$ cat src/rtl/interconnect_pkg.sv
// Shared types for interconnect merge points: channel index and lock-FSM states.
package interconnect_pkg;

    localparam int unsigned CHANNEL_IDX_W = 2;

    // Channel index for the default 4-channel fabric configuration.
    typedef logic [CHANNEL_IDX_W-1:0] channel_idx_t;

    typedef enum logic {
        ARB_OPEN   = 1'b0,
        ARB_LOCKED = 1'b1
    } arb_state_e;

endpackage

$ cat src/rtl/Multiplexer.sv
// Plain select-driven N-to-1 multiplexer; N = 2**NUM_OF_CONTROL_SIGNALS.
module Multiplexer #(
    parameter int unsigned NUM_OF_CONTROL_SIGNALS = 1,
    parameter int unsigned WIDTH                  = 1
) (
    input  logic [NUM_OF_CONTROL_SIGNALS-1:0] sel,
    input  logic [WIDTH-1:0]                  in_data [(2**NUM_OF_CONTROL_SIGNALS)-1:0],
    output logic [WIDTH-1:0]                  out_data
);

    assign out_data = in_data[sel];

endmodule

$ cat src/rtl/round_robin_arbiter.sv
// Combinational round-robin arbiter: first masked request at or above priority_ptr, wrapping.
module round_robin_arbiter #(
    parameter int unsigned IDX_W = 1
) (
    input  logic [(2**IDX_W)-1:0] req,
    input  logic [IDX_W-1:0]      priority_ptr,
    input  logic [(2**IDX_W)-1:0] mask,
    output logic [IDX_W-1:0]      grant,
    output logic                  any_valid
);

    localparam int unsigned N = 2**IDX_W;

    logic [IDX_W-1:0] idx;

    always_comb begin
        grant     = '0;
        any_valid = 1'b0;
        idx       = '0;
        // Index arithmetic wraps naturally because N is a power of two.
        for (int unsigned i = 0; i < N; i++) begin
            idx = priority_ptr + IDX_W'(i);
            if (!any_valid && req[idx] && mask[idx]) begin
                grant     = idx;
                any_valid = 1'b1;
            end
        end
    end

endmodule

$ cat src/rtl/arbitrated_multiplexer.sv
// Registered round-robin N-to-1 multiplexer with valid/ready on every port and optional packet lock.
module arbitrated_multiplexer
    import interconnect_pkg::*;
#(
    parameter int unsigned NUM_OF_CONTROL_SIGNALS = 1,
    parameter int unsigned WIDTH                  = 1,
    parameter bit          PACKET_LOCK            = 1'b1
) (
    input  logic                                  clk,
    input  logic                                  reset_n,
    input  logic [(2**NUM_OF_CONTROL_SIGNALS)-1:0] in_valid,
    input  logic [(2**NUM_OF_CONTROL_SIGNALS)-1:0] in_last,
    input  logic [WIDTH-1:0]                      in_data [(2**NUM_OF_CONTROL_SIGNALS)-1:0],
    output logic [(2**NUM_OF_CONTROL_SIGNALS)-1:0] in_ready,
    output logic                                  out_valid,
    output logic                                  out_last,
    output logic [WIDTH-1:0]                      out_data,
    output logic [NUM_OF_CONTROL_SIGNALS-1:0]     out_channel,
    input  logic                                  out_ready
);

    localparam int unsigned CW = NUM_OF_CONTROL_SIGNALS;
    localparam int unsigned N  = 2**NUM_OF_CONTROL_SIGNALS;

    arb_state_e     state_q, state_d;
    logic [CW-1:0]  locked_ch_q, locked_ch_d;
    logic [CW-1:0]  ptr_q, ptr_d;
    logic           out_valid_q, out_valid_d;
    logic           out_last_q, out_last_d;
    logic [WIDTH-1:0] out_data_q, out_data_d;
    logic [CW-1:0]  out_channel_q, out_channel_d;

    logic           load_c;
    logic           accept_c;
    logic           any_valid_c;
    logic [CW-1:0]  grant_c;
    logic [N-1:0]   mask_c;
    logic [WIDTH-1:0] mux_data_c;

    assign load_c = !out_valid_q || out_ready;
    // While locked only the owning channel is eligible, even if it is idle.
    assign mask_c = (state_q == ARB_LOCKED) ? (N'(1) << locked_ch_q) : '1;

    round_robin_arbiter #(
        .IDX_W (CW)
    ) u_arbiter (
        .req          (in_valid),
        .priority_ptr (ptr_q),
        .mask         (mask_c),
        .grant        (grant_c),
        .any_valid    (any_valid_c)
    );

    Multiplexer #(
        .NUM_OF_CONTROL_SIGNALS (CW),
        .WIDTH                  (WIDTH)
    ) u_mux (
        .sel      (grant_c),
        .in_data  (in_data),
        .out_data (mux_data_c)
    );

    assign accept_c = reset_n && load_c && any_valid_c;
    assign in_ready = accept_c ? (N'(1) << grant_c) : '0;

    // Next-state: output register, pointer and lock FSM.
    always_comb begin
        state_d       = state_q;
        locked_ch_d   = locked_ch_q;
        ptr_d         = ptr_q;
        out_valid_d   = out_valid_q;
        out_last_d    = out_last_q;
        out_data_d    = out_data_q;
        out_channel_d = out_channel_q;

        if (accept_c) begin
            out_valid_d   = 1'b1;
            out_last_d    = in_last[grant_c];
            out_data_d    = mux_data_c;
            out_channel_d = grant_c;
            if (PACKET_LOCK) begin
                // Pointer moves only when a packet closes, never mid-packet.
                case (state_q)
                    ARB_OPEN: begin
                        if (!in_last[grant_c]) begin
                            state_d     = ARB_LOCKED;
                            locked_ch_d = grant_c;
                        end else begin
                            ptr_d = grant_c + CW'(1);
                        end
                    end
                    ARB_LOCKED: begin
                        if (in_last[grant_c]) begin
                            state_d = ARB_OPEN;
                            ptr_d   = grant_c + CW'(1);
                        end
                    end
                    default: state_d = ARB_OPEN;
                endcase
            end else begin
                ptr_d = grant_c + CW'(1);
            end
        end else if (load_c) begin
            out_valid_d = 1'b0;
        end
    end

    always_ff @(posedge clk or negedge reset_n) begin
        if (!reset_n) begin
            state_q       <= ARB_OPEN;
            locked_ch_q   <= '0;
            ptr_q         <= '0;
            out_valid_q   <= 1'b0;
            out_last_q    <= 1'b0;
            out_data_q    <= '0;
            out_channel_q <= '0;
        end else begin
            state_q       <= state_d;
            locked_ch_q   <= locked_ch_d;
            ptr_q         <= ptr_d;
            out_valid_q   <= out_valid_d;
            out_last_q    <= out_last_d;
            out_data_q    <= out_data_d;
            out_channel_q <= out_channel_d;
        end
    end

    assign out_valid   = out_valid_q;
    assign out_last    = out_last_q;
    assign out_data    = out_data_q;
    assign out_channel = out_channel_q;

endmodule

$ cat config.mk
export PLATFORM = ihp-sg13g2
export DESIGN_NAME = arbitrated_multiplexer
export DESIGN_NICKNAME = d
export VERILOG_FILES = /design/src/rtl/interconnect_pkg.sv /design/src/rtl/Multiplexer.sv /design/src/rtl/round_robin_arbiter.sv /design/src/rtl/arbitrated_multiplexer.sv
export SDC_FILE = /design/constraint.sdc
export NUM_CORES = 1
export LEC_CHECK = 0
export BUFFER_PORTS_ARGS = -buffer_cell sg13g2_buf_1
export CAP_MARGIN = 20
export CORE_AREA = 18 18 81 84
export CTS_BUF_LIST = sg13g2_buf_4 sg13g2_buf_8
export CTS_CLUSTER_SIZE = 8
export DETAILED_ROUTE_END_ITERATION = 10
export DIE_AREA = 0 0 99 102
export HOLD_SLACK_MARGIN = 0.15
export PLACE_DENSITY = 0.36
export SKIP_LAST_GASP = 1
export SLEW_MARGIN = 20
export SYNTH_ARGS = -nofsm -noshare
export SYNTH_HDL_FRONTEND = slang
export SYNTH_SLANG_ARGS = --single-unit
$ cat constraint.sdc
create_clock -name clk -period 1.35 [get_ports clk]
set_input_delay 0.0675 -clock clk [delete_from_list [all_inputs] [get_ports clk]]
set_output_delay 0.0675 -clock clk [all_outputs]
set_load 0.03 [all_outputs]
# After elaboration in Yosys (flattened, before gate mapping)
# Cells that the tools add are included.
# W data, S select, Z words.
[totals]
in_bits = 9
word_cells = 49
reg_bits = 7
[classes]
bitwise = 2
order_cmp = 3
n_reduce_logical = 11
addsub = 2
shift = 2
mux = 22
[ops]
columns = ["cell", "n"]
rows = [
  ["$mux W1", 20],
  ["$lt A1 B2 Y1 const B", 3],
  ["$logic_and A1 B1 Y1", 5],
  ["$mux W2", 2],
  ["$shl A1 B1 Y2 const A", 2],
  ["$reduce_and A3 Y1", 1],
  ["$add A1 B1 Y1 const B", 2],
  ["$logic_not A1 Y1", 2],
  ["$not A1 Y1", 2],
  ["$reduce_and A2 Y1", 1],
  ["$reduce_bool A2 Y1", 1],
  ["$logic_or A1 B1 Y1", 1],
]

# Longest topological paths before layout
[depth]
depth_word = 14
ltp_mapped = 5
ltp_nobuf = 4

# By module
# Synthesis repeated with hierarchy kept, for this count alone.
[hier_totals]
cells_unflattened = 39
hier_area_um2 = 656.7
[by_module_without_submodules]
columns = ["mod", "area_each_um2", "cells_each", "n_inst", "seq_area_each_um2"]
rows = [
  ["arbitrated_multiplexer", 596.9, 34, 1, 342.9],
  ["round_robin_arbiter", 41.7, 4, 1, 0.0],
  ["Multiplexer", 18.1, 1, 1, 0.0],
]

# Worst setup path after synthesis
# No wires, ideal clock.
[synth_timing]
kind = "register -> output"
from = "reg out_valid_q (netlist: out_valid)"
to = "out in_ready[0]"
required_ns = 1.283
path_stages_with_launch = 6
n_path_buf = 1
setup_slack_ns = 0.412
arrival_time_ns = 0.870
cell_sequence = "dfrbpq_1 -> nand2b_1 -> and3_1 -> and2_1 -> buf_4 -> nor2b_1"
[synth_between]
elab_chain_len = 5
[synth_rtl]
columns = ["item", "line_no", "source"]
rows = [
  ["from (decl)", "arbitrated_multiplexer.sv:28", "logic out_valid_q, out_valid_d;"],
  ["from (signal assigned)", "arbitrated_multiplexer.sv:121", "out_valid_q <= out_valid_d;"],
  ["$logic_not A1 Y1", "arbitrated_multiplexer.sv:40", "assign load_c = !out_valid_q || out_ready;"],
  ["$logic_or A1 B1 Y1", "arbitrated_multiplexer.sv:40", ""],
  ["$logic_and A1 B1 Y1 (2 in series)", "arbitrated_multiplexer.sv:63", "assign accept_c = reset_n && load_c && any_valid_c;"],
  ["$mux W2", "arbitrated_multiplexer.sv:64", "assign in_ready = accept_c ? (N'(1) << grant_c) : '0;"],
  ["to (decl)", "arbitrated_multiplexer.sv:14", "output logic [(2**NUM_OF_CONTROL_SIGNALS)-1:0] in_ready,"],
]
# Every way passes these cells.

# Final worst setup path
[layout_timing]
from = "in out_ready"
to = "out in_ready[0]"
[layout_between]
elab_chain_len = 4
[layout_rtl]
columns = ["item", "line_no", "source"]
rows = [
  ["from (decl)", "arbitrated_multiplexer.sv:19", "input logic out_ready"],
  ["$logic_or A1 B1 Y1", "arbitrated_multiplexer.sv:40", ""],
  ["$logic_and A1 B1 Y1 (2 in series)", "arbitrated_multiplexer.sv:63", ""],
  ["$mux W2", "arbitrated_multiplexer.sv:64", ""],
]
# Every way passes these cells.

==> impl_metrics.env <==
export IMPL_grt_pass1_vias=413
export IMPL_power_per_cell_area_nw_per_um2=915
export IMPL_route_detailed_drc=0
export IMPL_clock_path_buffers=2
export IMPL_clkSinkCount=7
export IMPL_drive_above_1_share_pct=7.81
export IMPL_setup_violations=0
export IMPL_ys_seq_elements=7
export IMPL_die_area_um2=10100
export IMPL_cts_buffers=3
export IMPL_post_route_period_util_pct=92.6
export IMPL_clockRootBuffer="buf_4"
export IMPL_place_hpwl_mm=1.22
export IMPL_num_vias=367
export IMPL_yosysSeqAreaShare_pct=46.1
export IMPL_crit_type="in2out"
export IMPL_p_leak_nw=195
export IMPL_drtIter0Drc=28
export IMPL_routed_via_density=5.73
export IMPL_fp_coreArea_um2=4010
export IMPL_syn_avg_cell_area_um2=16.9
export IMPL_wire_per_inst_um=23.9
export IMPL_p_sw_w=0.000241
export IMPL_die_height_um=102
export IMPL_final_cell_area_um2=918
export IMPL_wirelength_mm=1.53
export IMPL_grt_pass1_wl_mm=2.69
export IMPL_grt_ovfl_total=0
export IMPL_arrival_ps=1180
export IMPL_status="finished clean"
export IMPL_finish_net_count=74
export IMPL_report_final_hold_viol_count=0
export IMPL_clk_pin_slew_worst_paths_ps=40
export IMPL_drv_fanout=0
export IMPL_rsz0062_at_grt="no"
export IMPL_fp_row_count=17
export IMPL_synth_largest_area_cell="dfrbpq_1"
export IMPL_htreeDepth=1
export IMPL_worstSetupEndpointType="primary output"
export IMPL_syn_nets=53
export IMPL_p_clk_share_pct=16.8
export IMPL_synth_cell_types=19
export IMPL_syn_cell_area_um2=744
export IMPL_switching_share_pct=28.7
export IMPL_firstDrtPassIters=4
export IMPL_ant_nets=0
export IMPL_hold_worst_slack_ps=182
export IMPL_antenna_found_initial=0
export IMPL_yosysWarnings=1
export IMPL_worst_slew_pin_slew_ps=164
export IMPL_total_power_w=0.000840
export IMPL_final_max_slew_viol_count=0
export IMPL_cp_start_kind="input pin"
export IMPL_combPwrFrac_pct=31.0
export IMPL_yosysTopAreaCellShare_pct=46.1
export IMPL_intPower_w=0.000599
export IMPL_clock_latency_ps=160
export IMPL_grt_max_degree=9
export IMPL_ys_top_cells_by_area="dfrbpq_1 46%, mux2_1 9.8%, and2_1 6.1%"
export IMPL_postCtsSetupRepairBufs=0
export IMPL_skew_ps=2.64
export IMPL_initial_core_util_pct=18.6
export IMPL_port_buffers=14
export IMPL_crit_path_max_fanout=7
export IMPL_diodes=0
export IMPL_worstPathRequired_ps=1280
export IMPL_tns_ps=0
export IMPL_timing_fmax_ghz=0.800
export IMPL_die_w_um=99
export IMPL_io_pins=15
export IMPL_area_growth_pct=23.4
export IMPL_min_period_ps=1250
export IMPL_ir_drop_mv=2.46
export IMPL_cts_tree="built"
export IMPL_grtUsageTotal_pct=2.62
export IMPL_place_area_um2=836
export IMPL_p_seq_share_pct=52.2
export IMPL_synthCells=44
export IMPL_place_congestion=0.469
export IMPL_tap_cells=0
export IMPL_slew_headroom_pct=93.5
export IMPL_hold_class="in2reg"
export IMPL_maxCapViolCount=0
timing repair:
action	4_1_cts	5_1_grt
resized for setup	0	0
endpoints found under the setup margin	0	0
hold buffers	2	0
hold endpoints to repair	2	0
path summary, 6_finish.rpt:
path | slack, ps | start | depth (start not counted) | endpoint
min | 180 | in_last[1] | 3 | ptr_q
max reg2reg | 290 | locked_ch_q | 5 | state_q
max | 100 | out_ready | 7 | in_ready[0]
min in group asynchronous | 200 | reset_n | 1 | state_q
max in group asynchronous | 950 | reset_n | 2 | locked_ch_q
min reg2reg | 290 | out_last | 2 | out_last
cell usage after synthesis:
cell type  count
o21ai_1        2
nor2b_1        2
nand3_1        1
inv_4          1
buf_2          1
dfrbpq_1       7
inv_1          4
a21o_1         2
buf_4          1
a221oi_1       2
a21oi_1        2
mux2_1         4
mux2_2         1
nor2_1         2
nand2b_1       3
nor4_1         2
nand3b_1       1
and2_1         5
and3_1         1
flip-flops by register name, indices dropped and copies added, names as in the netlist:
signal	count
locked_ch_q	1
out_channel	1
out_data	1
out_last	1
out_valid	1
ptr_q	1
state_q	1
cell type report:
type | instances | area (µm²)
inverters | 5 | 32.7
clock inverters | 1 | 5.44
repair buffers | 18 | 149
flip-flops and latches | 7 | 343
fillers | 296 | 3090
multi-input cells | 30 | 345
clock buffers | 3 | 43.5
layout by cell type, fill, tap and decap left out:
master,instances
nor4_1,2
nor2b_1,2
a21o_1,2
nand3b_1,1
inv_4,1
inv_1,5
mux2_2,1
nand3_1,1
mux2_1,4
nand2b_1,3
dfrbpq_1,7
dlygate4sd3_1,2
o21ai_1,2
nor2_1,2
buf_4,3
and3_1,1
and2_1,5
buf_1,16
a221oi_1,2
a21oi_1,2
power groups by stage:
stage,Combinational [W],Sequential (W),Clock (W)
after global placement,0.000264,0.000445,0
after floorplan,0.000154,0.000483,0
after CTS,0.000266,0.000441,0.000145
after detailed placement,0.000258,0.000445,0
final,0.000261,0.000439,0.000141
after global routing,0.000289,0.000450,0.000152
kinds of logic after synthesis:
family                 Yosys count  synth area share, %
DFF                              7                 46.1
buffers and inverters            7                 7.56
and+or+nand+nor                 17                 21.7
AOI/OAI and AO/OA                8                 12.2
muxes                            5                 12.4
worst max-delay path, cell delays in order:
cell	delay, ps
dlygate4sd3_1	340
buf_1	80
nand2b_1	70
and3_1	140
and2_1	190
nor2b_1	130
buf_1	160
per-layer routing:
metal	wire length [µm]	vias up	track usage, %
Metal2	838	161	6.82
Metal1	-	198	-
Metal3	632	8	3.94
Metal4	57	0	0
Metal5	0	-	0
through the flow:
step,util [%],setup WS (ps),std cells
after global routing,22.9,6.82,64
after CTS,22.9,86.5,64
after floorplan,-,412,44
final,22.9,99.6,64
after detailed placement,20.9,292,58
after global placement,20.9,300,58
Power figures use the tool's default switching activity.
